===== src/rtl/uart_receiver_if.sv =====
// rtl/uart_receiver_if.sv - serial line, baud tick and parallel result bundle for the UART receiver
interface uart_receiver_if #(
   parameter int DATA_WIDTH = 8
);
   logic                  rx;
   logic                  tick;
   logic [DATA_WIDTH-1:0] data_out;
   logic                  rx_done;
   logic                  frame_err;
   logic                  rx_busy;

   // driver side: pad line and baud generator in, received word out
   modport master (
      output rx,
      output tick,
      input  data_out,
      input  rx_done,
      input  frame_err,
      input  rx_busy
   );

   // receiver side
   modport slave (
      input  rx,
      input  tick,
      output data_out,
      output rx_done,
      output frame_err,
      output rx_busy
   );
endinterface


===== src/rtl/uart_receiver.sv =====
// rtl/uart_receiver.sv - oversampling UART receiver, LSB first, no parity, one stop bit
module uart_receiver #(
   parameter int DATA_WIDTH  = 8,
   parameter int OVERSAMPLE  = 16,
   parameter int SYNC_STAGES = 2
) (
   input  logic            clk,
   input  logic            rst,
   uart_receiver_if.slave  bus
);
   localparam int CW = $clog2(OVERSAMPLE);
   localparam int BW = $clog2(DATA_WIDTH) + 1;

   localparam logic [CW-1:0] HALF_LAST = CW'(OVERSAMPLE / 2 - 1);
   localparam logic [CW-1:0] FULL_LAST = CW'(OVERSAMPLE - 1);
   localparam logic [BW-1:0] BIT_LAST  = BW'(DATA_WIDTH - 1);

   localparam logic [1:0] IDLE  = 2'd0;
   localparam logic [1:0] START = 2'd1;
   localparam logic [1:0] DATA  = 2'd2;
   localparam logic [1:0] STOP  = 2'd3;

   logic [SYNC_STAGES-1:0] sync;
   logic                   rx_s;
   logic [1:0]             state;
   logic [CW-1:0]          sample_cnt;
   logic [BW-1:0]          bit_cnt;
   logic [DATA_WIDTH-1:0]  shift;
   logic [DATA_WIDTH-1:0]  data_q;
   logic                   done_q;
   logic                   err_q;

   // metastability synchronizer; resets to the idle (high) line level
   always_ff @(posedge clk) begin
      if (rst) begin
         sync <= '1;
      end else begin
         sync <= {sync[SYNC_STAGES-2:0], bus.rx};
      end
   end

   assign rx_s = sync[SYNC_STAGES-1];

   // frame FSM: start validation at half bit, then one sample per full bit period
   always_ff @(posedge clk) begin
      if (rst) begin
         state      <= IDLE;
         sample_cnt <= '0;
         bit_cnt    <= '0;
         shift      <= '0;
         data_q     <= '0;
         done_q     <= 1'b0;
         err_q      <= 1'b0;
      end else begin
         done_q <= 1'b0;
         case (state)
            IDLE: begin
               // falling edge is taken immediately, independent of tick
               if (!rx_s) begin
                  state      <= START;
                  sample_cnt <= '0;
               end
            end
            START: begin
               if (bus.tick) begin
                  if (sample_cnt == HALF_LAST) begin
                     if (!rx_s) begin
                        state      <= DATA;
                        sample_cnt <= '0;
                        bit_cnt    <= '0;
                     end else begin
                        // line bounced back high before mid start bit: glitch
                        state <= IDLE;
                     end
                  end else begin
                     sample_cnt <= sample_cnt + CW'(1);
                  end
               end
            end
            DATA: begin
               if (bus.tick) begin
                  if (sample_cnt == FULL_LAST) begin
                     shift      <= {rx_s, shift[DATA_WIDTH-1:1]};
                     sample_cnt <= '0;
                     if (bit_cnt == BIT_LAST) begin
                        state <= STOP;
                     end else begin
                        bit_cnt <= bit_cnt + BW'(1);
                     end
                  end else begin
                     sample_cnt <= sample_cnt + CW'(1);
                  end
               end
            end
            STOP: begin
               if (bus.tick) begin
                  if (sample_cnt == FULL_LAST) begin
                     // errored frames still publish their word; frame_err qualifies it
                     data_q     <= shift;
                     err_q      <= ~rx_s;
                     done_q     <= 1'b1;
                     sample_cnt <= '0;
                     state      <= IDLE;
                  end else begin
                     sample_cnt <= sample_cnt + CW'(1);
                  end
               end
            end
            default: begin
               state <= IDLE;
            end
         endcase
      end
   end

   assign bus.data_out  = data_q;
   assign bus.rx_done   = done_q;
   assign bus.frame_err = err_q;
   assign bus.rx_busy   = (state != IDLE);
endmodule


===== src/flat_wrapper.sv =====
// flat-port wrapper written by rule: the top's interface ports become plain ports
module uart_receiver_flat 
#(
   parameter int DATA_WIDTH  = 8,
   parameter int OVERSAMPLE  = 16,
   parameter int SYNC_STAGES = 2
)
  (clk, rst, bus_rx, bus_tick, bus_data_out, bus_rx_done, bus_frame_err, bus_rx_busy);
  uart_receiver_if #(.DATA_WIDTH(DATA_WIDTH)) bus_i ();
  input  logic clk;
  input  logic rst;
  input wire logic [$bits(bus_i.rx)-1:0] bus_rx;
  input wire logic [$bits(bus_i.tick)-1:0] bus_tick;
  output wire logic [$bits(bus_i.data_out)-1:0] bus_data_out;
  output wire logic [$bits(bus_i.rx_done)-1:0] bus_rx_done;
  output wire logic [$bits(bus_i.frame_err)-1:0] bus_frame_err;
  output wire logic [$bits(bus_i.rx_busy)-1:0] bus_rx_busy;
  assign bus_i.rx = bus_rx;
  assign bus_i.tick = bus_tick;
  assign bus_data_out = bus_i.data_out;
  assign bus_rx_done = bus_i.rx_done;
  assign bus_frame_err = bus_i.frame_err;
  assign bus_rx_busy = bus_i.rx_busy;
  uart_receiver #(.DATA_WIDTH(DATA_WIDTH), .OVERSAMPLE(OVERSAMPLE), .SYNC_STAGES(SYNC_STAGES)) u_core (.clk(clk), .rst(rst), .bus(bus_i));
endmodule

===== config.mk =====
export PLATFORM = ihp-sg13g2
export DESIGN_NAME = uart_receiver_flat
export DESIGN_NICKNAME = d
export VERILOG_FILES = /design/src/rtl/uart_receiver_if.sv /design/src/rtl/uart_receiver.sv /design/src/flat_wrapper.sv
export SDC_FILE = /design/constraint.sdc
export NUM_CORES = 1
export LEC_CHECK = 0
export BUFFER_PORTS_ARGS = -buffer_cell sg13g2_buf_1
export CORE_MARGIN = 20
export CORE_UTILIZATION = 45
export CTS_CLUSTER_SIZE = 4
export DETAILED_ROUTE_END_ITERATION = 16
export GPL_ROUTABILITY_DRIVEN = 0
export PLACE_DENSITY_LB_ADDON = 0.12
export SETUP_SLACK_MARGIN = 0.1
export SLEW_MARGIN = 20
export SYNTH_ARGS = -nofsm -noshare
export SYNTH_HDL_FRONTEND = slang
export SYNTH_SLANG_ARGS = --single-unit
export TNS_END_PERCENT = 5

===== constraint.sdc =====
create_clock -name clk -period 1.7 [get_ports clk]
set_input_delay 0.34 -clock clk [delete_from_list [all_inputs] [get_ports clk]]
set_output_delay 0.34 -clock clk [all_outputs]
set_load 0.05 [all_outputs]

Yosys cells after proc, flatten, opt, wreduce, memory -nomap -nowiden --
Index checks and enable logic that the tools add are counted.
Operators by class: muxes and demuxes 24, equal/unequal tests 17, $add $sub $neg 2, $mul 0, reduce and logical (&&, ||, !) cells 10, bitwise gates (word level) 3, magnitude comparators 0, divide/modulo/power cells 0, shift operators 0
Operator list (number):
- $mux W4 | 11
- $mux W2 | 9
- $ne A2 B2 Y1 const B | 6
- $pmux W4 S3 | 1
- $ne A2 B1 Y1 const B | 5
- $add A4 B1 Y4 const B | 2
- $eq A4 B3 Y1 const B | 2
- $pmux W2 S4 | 1
- $pmux W4 S2 | 1
- $reduce_and A8 Y1 | 1
- $reduce_and A7 Y1 | 1
- $reduce_and A3 Y1 | 2
- $eq A2 B2 Y1 const B | 2
- $eq A4 B4 Y1 const B | 1
- $reduce_bool A2 Y1 | 2
- $not A1 Y1 | 3
- $reduce_or A3 Y1 | 1
- $eq A2 B1 Y1 const B | 1
- $logic_not A2 Y1 | 1
- $reduce_and A2 Y1 | 1
- $reduce_or A2 Y1 | 1
- $mux W1 | 1
Word-level totals: logic and storage cells 64, bits in writable memories 0, output and inout port bits 11, memory bits (read-only) 0, memories kept 0, bits of input ports 4, bits in latches 0, bits in registers 30

Depth between registers and ports, before layout --
Gate-level depths: netlist of run 1.
depth in word-level cells 5, mapped depth 8, mapped depth without buffers 6

Worst setup path after synthesis of run 1 --
Ideal clock, no wire load.
kind input-to-reg, start point in bus_tick, end point reg u_core.state[0], stages on the path 5, required time 1.574 ns, slack 0.596 ns, setup time 0.126 ns, buffers on the path 1, arrival time 0.978 ns, path through buf_8 and4_2 a221oi_1 mux2_1 a21oi_1
Between the ends: longest elaborated chain between the ends 2, elaborated cells on any way between the ends 4, classes of those cells eq/ne: 3; reduce/logical: 1
RTL lines:
- start: declaration | line flat_wrapper.sv:13 | input wire logic [$bits(bus_i.tick)-1:0] bus_tick;
- $ne A2 B2 Y1 (no source line)
- $reduce_and A8 Y1 (no source line) (*)
- end signal: assignment | line uart_receiver.sv:47 | state <= IDLE;
- end signal: assignment | line uart_receiver.sv:60 | state <= START;
- end signal: assignment | line uart_receiver.sv:68 | state <= DATA;
- end: declaration | line uart_receiver.sv:25 | logic [1:0] state;
Every way passes the cells marked *; elsewhere a longest branch is shown, timed or not. A chain may end at the register's enable or synchronous reset.

Worst setup path after layout of run 1 --
start point reg u_core.state[1], end point out bus_rx_busy
Between the ends: longest elaborated chain between the ends 1
RTL lines:
- $reduce_bool A2 Y1 | line uart_receiver.sv:119 | assign bus.rx_busy = (state != IDLE);
- end: declaration | line flat_wrapper.sv:17 | output wire logic [$bits(bus_i.rx_busy)-1:0] bus_rx_busy;
Every way passes these cells.

==> flow_summary.toml, run 1 <==
[cells_and_area]
p_r_area_growth_vs_syn_pct = 15.0
layoutNonFillerInstCount = 226
design.final.nets = 230
drive_gt1_frac = 0.0619
insertedDiodeCount = 0

[clock_tree]
cts-root-to-sink-buffers = 2
clk_transition_reported_paths_ps = 40
htree_levels = 3
cts.root.buffer_cell = "sg13g2_buf_4"
tritoncts_num_sinks = 30
postCtsHoldBufs = 0
cts-buffers-inserted = 9
cts.repair_timing.setup_buffer_count = 0
post_cts.resized_instances = 0
tritoncts_clock_tree = "done"
clk-insertion-delay-late_ps = 210

[synthesis]
predominant_post_synthesis_flop_cell = "sg13g2_dfrbpq_1"
synth_seq_area_share = 0.535
synthTopCellsByCount = "36 x sg13g2_nand2_1, 30 x sg13g2_dfrbpq_1, 29 x sg13g2_a21oi_1, 12 x sg13g2_nor2_1, 8 x sg13g2_o21ai_1"
yosys_warnings = 1
post_synth_instance_area_mm2 = 0.00275
synthCells = 170
synthesis.area_per_instance_um2 = 16.2
yosys_register_bits = 30
synth.most_common_cell = "sg13g2_nand2_1"
post_synthesis_cell_type_with_the_largest_combined_area = "sg13g2_dfrbpq_1"
synth_top_area_share = 0.535
yosys-top-cells-area = "sg13g2_dfrbpq_1 53%, sg13g2_a21oi_1 9.6%, sg13g2_nand2_1 9.5%, sg13g2_nor2_1 3.2%, sg13g2_buf_4 2.6%"
synthDistinctLibCells = 31

[sta]
timing.final.max_slew_violations = 0
rsz_0062_raised_after_global_routing = "no"
fmax_ghz = 0.727
report.final.setup_viol = 0
slew-limit-headroom = 0.873
finalCriticalPeriod_ps = 1370
fanout_violations = 0
max_slew.worst_pin.slew_ps = 319
totalNegativeSetupSlack_ps = 0
clock-skew-final_ps = 4.73
finalHoldWorstSlack_ps = 281
hold_violations = 0
post-route-period-util = 0.809

[drt]
avgViaCountPerCell = 5.53
wl_metal2_um = 2240
drt_iter0_markers = 62
metal3WireLength_um = 2110
drt.antenna.violating_nets = 0
wl_um = 4430
drtPass1Iterations = 4
wire_per_inst_um = 19.6
dr_total_vias = 1250
route.detailed.drc = 0
wl_metal4_um = 76

[global_routing]
grtUsageTotal = 0.0477
grt_pass1_vias = 1324
grt_antenna_before_repair = 0
grt_pass1_wl_um = 7470
grt_max_degree = 9
grt_overflow_total = 0

[power_and_ir_drop]
power_frac_seq = 0.702
power.density_mw_per_mm2 = 432
p_sw_frac = 0.146
p_clk_frac = 0.263
maximum_resistive_drop_on_vdd_uv = 2830
power.share.combinational = 0.034
total_leakage_power_nw = 159
power_switching_uw = 200
internal_power_summed_over_all_cells_mw = 1.17

[floorplanning]
die_area_mm2 = 0.0140
placeableCoreArea_mm2 = 0.00558
dieWidth_um = 118
fp-row-count = 19
starting_utilization_of_the_core_area = 0.492
die_height_um = 118
io_pins = 15
tap_cells = 0

[outcome]
result_of_the_run = "finished, final reports clean"

[run]
timing.max_cap.violations = 0

[setup_path]
worstSetupPathType = "reg2out"
setup.worst_path.start_class = "flip-flop"
required_ps = 1360
worst_setup_path_end_kind = "primary output"
timing.critical_path.arrival_ps = 1030
critPathMaxFanout = 8

[placed_design]
numPortBuffers = 14
hpwl_um = 3440
placed_cells_incl_taps = 215

[hold_path]
holdCritPathClass = "reg2reg"
==> final timing paths <==
path	startpoint	to	slack, ps	depth (start not counted)
worst min register to register	u_core.bit_cnt[3]	u_core.bit_cnt[3]	280	2
worst max register to register	u_core.sample_cnt[1]	u_core.bus.frame_err	480	5
worst min-delay path	u_core.bit_cnt[3]	u_core.bit_cnt[3]	280	2
worst max-delay path	u_core.state[1]	bus_rx_busy	330	4
==> power groups by stage <==
stage | logic [mW] | registers (mW) | clock network, mW
global placement | 0.0444 | 0.970 | 0
detailed placement | 0.0451 | 0.970 | 0
CTS | 0.0453 | 0.959 | 0.372
finish | 0.0467 | 0.960 | 0.360
floorplan | 0.0396 | 0.968 | 0
global route | 0.0531 | 0.959 | 0.401
==> state kept, by name (all words and copies together) (netlist names) <==
| name | cells |
|---|---|
| u_core.bus.rx_done | 1 |
| u_core.bit_cnt | 4 |
| u_core.sample_cnt | 4 |
| u_core.state | 2 |
| u_core.bus.frame_err | 1 |
| u_core.sync | 2 |
| u_core.bus.data_out | 8 |
| u_core.shift | 8 |
==> critical path, stage by stage (launching register included) <==
cell and delay (ps):
sg13g2_dfrbpq_1 240, sg13g2_buf_1 180, sg13g2_nor2_1 110, sg13g2_inv_2 70, sg13g2_buf_1 210
==> through the flow <==
stage | area (µm²) | power [mW] | setup slack, ps | utilization
2_1_floorplan | 2960 | 1.01 | 596 | -
4_1_cts | 3160 | 1.38 | 318 | 0.566
5_1_grt | 3160 | 1.41 | 237 | 0.566
6_report | 3160 | 1.37 | 325 | 0.566
3_5_place_dp | 3020 | 1.02 | 245 | 0.541
3_3_place_gp | 3020 | 1.01 | 290 | 0.541
==> area by class of cell <==
type	count	area (µm²)
Inverter	7	41.7
Fill cell	325	2420
Tie cell	30	218
Clock inverter	2	10.9
Clock buffer	9	131
Multi-Input combinational cell	122	1100
Timing Repair Buffer	26	189
Sequential cell	30	1470
==> layout by cell type (no fill, tap or decap), drive strengths merged, types with 2 or more instances in the layout <==
cell type   n
nand2      36
buf        35
dfrbpq     30
tiehi      30
a21oi      29
nor2       13
inv         9
o21ai       8
nor3        7
nor2b       3
nand4       3
or2         3
xnor2       2
and2        2
mux2        2
nand3b      2
nor4        2
a22oi       2
nand2b      2
and4        2
==> cells by family (layout without fill, tap and decap cells) <==
kind of cell | Yosys count | in the layout | share of synthesized area
other | 1 | 30 | 0.00264
multiplexers | 2 | 2 | 0.0132
AO/OA/AOI/OAI | 40 | 40 | 0.135
flip-flops | 30 | 30 | 0.535
XOR/XNOR | 2 | 2 | 0.0106
AND/OR/NAND/NOR | 78 | 78 | 0.242
buffers and inverters | 17 | 44 | 0.0614
==> layer usage <==
layer | share of wire | global-route usage
Metal5 | 0 | 0
Metal4 | 0.017 | 0
Metal3 | 0.48 | 0.0836
Metal2 | 0.51 | 0.110
(Power assumes the default switching activity.)
==> run 2, diff against run 1 <==
- clock period: 1.7 -> 1.4 ns (I/O delays scaled with it)
==> run 2 against run 1 <==
Against the previous run:
- register-to-register slack worse by 270 ps
- flip-flop and latch count unchanged
- final cell count up 0.88%
- critical path depth unchanged
- critical path type unchanged
- combinational power up 23%
- die area unchanged
- clock power up 21%
- global-route usage up 0.27 points
- via count up 2.6%
- routed wire length up 2.6%
==> flow_summary.toml, run 2 (synthesis gave the netlist of run 1 again) <==
[outcome]
result_of_the_run = "finished, final reports clean"

[sta]
slew-limit-headroom = 0.906
totalNegativeSetupSlack_ps = 0
setup_ws_ps = 199
fanout_violations = 0
post-route-period-util = 0.858
fmax_ghz = 0.832
report.final.setup_viol = 0
timing.final.max_slew_violations = 0
clock-skew-final_ps = 3.15
rsz_0062_raised_after_global_routing = "yes"
max_slew.worst_pin.slew_ps = 236
hold_violations = 0
finalCriticalPeriod_ps = 1200

[placed_design]
hpwl_um = 3480
place_worst_setup_slack_ps = 68.7
numPortBuffers = 14

[floorplanning]
die_height_um = 118
tap_cells = 0
placeableCoreArea_mm2 = 0.00558
starting_utilization_of_the_core_area = 0.492
die_area_mm2 = 0.0140
dieWidth_um = 118
io_pins = 15
fp-row-count = 19

[setup_path]
max_stage_delay_ps = 250
required_ps = 1120
timing.critical_path.max_delay_family = "buffers and inverters"
critical_path.most_common_cell = "sg13g2_buf_2"
timing.critical_path.arrival_ps = 920
worstSetupPathType = "reg2out"
sum_of_buffers_and_inverters_on_the_critical_path = 3
worst_setup_path_end_kind = "primary output"
critPathMaxFanout = 8
setup.worst_path.start_class = "flip-flop"
timing.critical_path.slowest_stage_cell = "sg13g2_dfrbpq_1"
worstPathCellList = "buf_2 > nor2_2 > inv_2 > buf_2"

[drt]
wl_metal4_um = 157
route.detailed.drc = 0
wire_per_inst_um = 19.9
wl_metal2_um = 2360
wl_um = 4540
drt_iter0_markers = 85
drtPass1Iterations = 4
highest_layer = "Metal5"
avgViaCountPerCell = 5.62
dr_total_vias = 1282
metal3WireLength_um = 2000
drt.antenna.violating_nets = 0

[cells_and_area]
drive_gt1_frac = 0.0746
most-common-layout-cells = "36 x sg13g2_nand2_1, 30 x sg13g2_dfrbpq_1, 30 x sg13g2_tiehi"
p_r_area_growth_vs_syn_pct = 15.8
insertedDiodeCount = 0
fillers = 330
mostFrequentLayoutCell = "sg13g2_nand2_1"
design.final.nets = 232

[power_and_ir_drop]
power.density_mw_per_mm2 = 520
maximum_resistive_drop_on_vdd_uv = 4190
total_leakage_power_nw = 157

[clock_tree]
clk-insertion-delay-late_ps = 210
postCtsHoldBufs = 0
tritoncts_num_sinks = 30
cts-root-to-sink-buffers = 2
cts-buffers-inserted = 9
tritoncts_clock_tree = "done"
cts.repair_timing.setup_buffer_count = 0
clk_transition_reported_paths_ps = 40
htree_levels = 3
cts.root.buffer_cell = "sg13g2_buf_4"

[global_routing]
grt_overflow_total = 0
grt_pass1_wl_um = 7790
grtUsageTotal = 0.0504
grt_antenna_before_repair = 0
grt_max_degree = 9
grt_pass1_vias = 1297

[run]
timing.max_cap.violations = 0

[hold_path]
holdCritPathClass = "in2reg"
run 2: cell count changes in the layout (fill, tap and decap cells not counted), sizes merged:
| cell | previous run | this run |
|---|---|---|
| buf | 35 | 37 |
run 2: worst paths after layout:
path                        startpoint              endpoint  slack, ps  depth (start not counted)
setup / recovery       u_core.state[1]           bus_rx_busy        200                          4
hold / removal                  bus_rx        u_core.sync[0]        230                          2
setup reg to reg  u_core.sample_cnt[1]  u_core.bus.frame_err        210                          5
hold reg to reg      u_core.bit_cnt[3]     u_core.bit_cnt[3]        270                          2
run 2: power breakdown:
| group | switching, mW | internal [mW] | total (mW) |
|---|---|---|---|
| clock network | 0.196 | 0.238 | 0.434 |
| registers | 0.00367 | 1.16 | 1.16 |
| logic | 0.0409 | 0.0165 | 0.0574 |
run 2: area by class of cell:
| type | instances | area [µm²] | area share |
|---|---|---|---|
| Clock buffer | 9 | 131 | 0.0410 |
| Clock inverter | 2 | 10.9 | 0.00342 |
| Inverter | 7 | 41.7 | 0.0131 |
| Multi-Input combinational cell | 122 | 1110 | 0.348 |
| Sequential cell | 30 | 1470 | 0.462 |
| Tie cell | 30 | 218 | 0.0684 |
| Timing Repair Buffer | 28 | 207 | 0.0650 |
run 2: stage by stage:
stage	hold WS (ps)	power [mW]	util	instance area, µm²	std cells
after global routing	214	1.72	0.570	3180	228
final	227	1.66	0.570	3180	228
after detailed placement	264	1.23	0.544	3040	217
after CTS	218	1.67	0.570	3180	228
after floorplan	254	1.22	-	2960	199
after global placement	269	1.23	0.544	3040	217
run 2: per-layer routing:
layer / vias to the layer above / global-route usage
Metal5: - / 0
Metal1: 686 / -
Metal3: 38 / 0.0785
Metal4: 4 / 0
Metal2: 554 / 0.130
run 2: what timing repair did:
action,4_1_cts,5_1_grt
endpoints found under the setup margin,1,8
hold endpoints to repair,0,0
gates resized for setup,1,1
==> run 3, diff against run 2 <==
- CORE_UTILIZATION: 45 -> 58
==> run 3 against run 2 <==
Against the previous run:
- clock skew is 7.5 ps higher
- sequential share of layout area is 0.83 points higher
- routed wire length down 4.9%
- final cell count decreased by 0.44%
- flip-flop and latch count unchanged
- fmax is 3.7% higher
- first-iteration DRC count grew 21%
- die area fell by 15%
- clock-buffer cell count unchanged
- register-to-register slack better by 30 ps
- via count is 0.47% higher
- critical path type is now reg2reg
==> flow_summary.toml, run 3 (synthesis gave the netlist of run 1 again) <==
[outcome]
result_of_the_run = "finished, final reports clean"

[setup_path]
worstPathCellList = "and4_2 > nand4_1 > buf_1 > a21oi_1 > nor2_1"
timing.critical_path.slowest_stage_cell = "sg13g2_dfrbpq_1"
regToRegStartpoint = "u_core.sample_cnt[1]"
max_stage_delay_ps = 250
timing.critical_path.arrival_ps = 1260
critPathMaxFanout = 8
worstSetupPathType = "reg2reg"
worst_setup_path_end_kind = "flip-flop"
required_ps = 1500
setup.worst_path.start_class = "flip-flop"
crit_start = "u_core.sample_cnt[1]"

[drt]
wl_metal2_um = 2160
metal3WireLength_um = 1900
wire_per_inst_um = 19.0
wl_um = 4320
avgViaCountPerCell = 5.67
dr_total_vias = 1288
drtPass1Iterations = 4
wl_metal4_um = 234
drt.antenna.violating_nets = 0
drt_iter0_markers = 103
route.detailed.drc = 0

[floorplanning]
die_area_mm2 = 0.0118
io_pins = 15
dieWidth_um = 109
starting_utilization_of_the_core_area = 0.623
fp-row-count = 17
die_height_um = 109
placeableCoreArea_mm2 = 0.00441
tap_cells = 0

[placed_design]
hpwl_um = 3280
place_worst_setup_slack_ps = 94.8
placed_area_mm2 = 0.00303
numPortBuffers = 14
placed_cells_incl_taps = 216

[global_routing]
grt_max_degree = 9
grt_pass1_vias = 1260
grt_overflow_total = 0
grtUsageTotal = 0.0541
grt_pass1_wl_um = 7250
grt_antenna_before_repair = 0

[sta]
rsz_0062_raised_after_global_routing = "no"
totalNegativeSetupSlack_ps = 0
setup_ws_ps = 241
fmax_ghz = 0.863
post-route-period-util = 0.828
clock-skew-final_ps = 10.7
finalHoldWorstSlack_ps = 220
max_slew.worst_pin.slew_ps = 261
finalCriticalPeriod_ps = 1160
fanout_violations = 0
timing.final.max_slew_violations = 0
hold_violations = 0
report.final.setup_viol = 0
slew-limit-headroom = 0.896

[run]
timing.max_cap.violations = 0

[clock_tree]
tritoncts_num_sinks = 30
cts-buffers-inserted = 9
clk_transition_reported_paths_ps = 50
tritoncts_clock_tree = "done"
cts.root.buffer_cell = "sg13g2_buf_2"
clk-insertion-delay-late_ps = 230
cts-root-to-sink-buffers = 2
htree_levels = 3

[power_and_ir_drop]
total_power_mw = 1.53
total_leakage_power_nw = 89.8
maximum_resistive_drop_on_vdd_uv = 4160
power.density_mw_per_mm2 = 491

[hold_path]
holdCritPathClass = "in2reg"
worst_hold_startpoint = "bus_rx"

[cells_and_area]
stdcell_area_mm2 = 0.00313
insertedDiodeCount = 0
seq_area_mm2 = 0.00147
fillers = 219
mostFrequentLayoutCell = "sg13g2_nand2_1"
drive_gt1_frac = 0.0749
layoutNonFillerInstCount = 227
multi_input_comb_area_mm2 = 0.00111
final_standard_cell_utilization_of_the_core = 0.709
design.final.nets = 231
p_r_area_growth_vs_syn_pct = 13.8
most-common-layout-cells = "36 x sg13g2_nand2_1, 30 x sg13g2_dfrbpq_1, 30 x sg13g2_tiehi"
[run 3: changes by cell type in the layout (fill, tap and decap cells not counted), sizes merged]
cell,change
buf,-1
[run 3: path summary, 6_finish.rpt]
| path | to | slack (ps) | cells after the start |
|---|---|---|---|
| worst min register to register | u_core.bit_cnt[3] | 280 | 2 |
| worst max-delay path | u_core.bus.frame_err | 240 | 5 |
| worst min-delay path | u_core.sync[0] | 220 | 2 |
| worst max register to register | u_core.bus.frame_err | 240 | 5 |
[run 3: where the power goes]
part / switching [mW] / internal, mW / total, mW
Sequential: 0.00509 / 1.16 / 1.16
Clock: 0.185 / 0.130 / 0.315
Combinational: 0.0402 / 0.0171 / 0.0573
Total: 0.230 / 1.30 / 1.53
[run 3: routing by layer]
| layer | GRT usage | part of all wire |
|---|---|---|
| Metal2 | 0.140 | 0.50 |
| Metal5 | 0 | 0.0051 |
| Metal4 | 0 | 0.054 |
| Metal3 | 0.0833 | 0.44 |
[run 3: timing repair]
| item | CTS | global route |
|---|---|---|
| setup buffers | 0 | 0 |
| hold buffers | 0 | 0 |
| gates resized for setup | 0 | 3 |
| setup endpoints to repair | 0 | 1 |
[run 3: critical path, delay by kind of cell (launching register included)]
| kind | cells | cell delay, ps |
|---|---|---|
| buffers and inverters | 1 | 190 |
| AOI/OAI and AO/OA | 1 | 110 |
| and+or+nand+nor | 3 | 480 |
| DFF | 1 | 250 |
[run 3: cell type report]
| cell class | instances | area share |
|---|---|---|
| clock buffer | 9 | 0.0261 |
| clock inverter | 2 | 0.00348 |
| inverter | 7 | 0.0133 |
| multi-input combinational | 122 | 0.354 |
| sequential | 30 | 0.470 |
| tie | 30 | 0.0696 |
| timing repair buffer | 27 | 0.0638 |
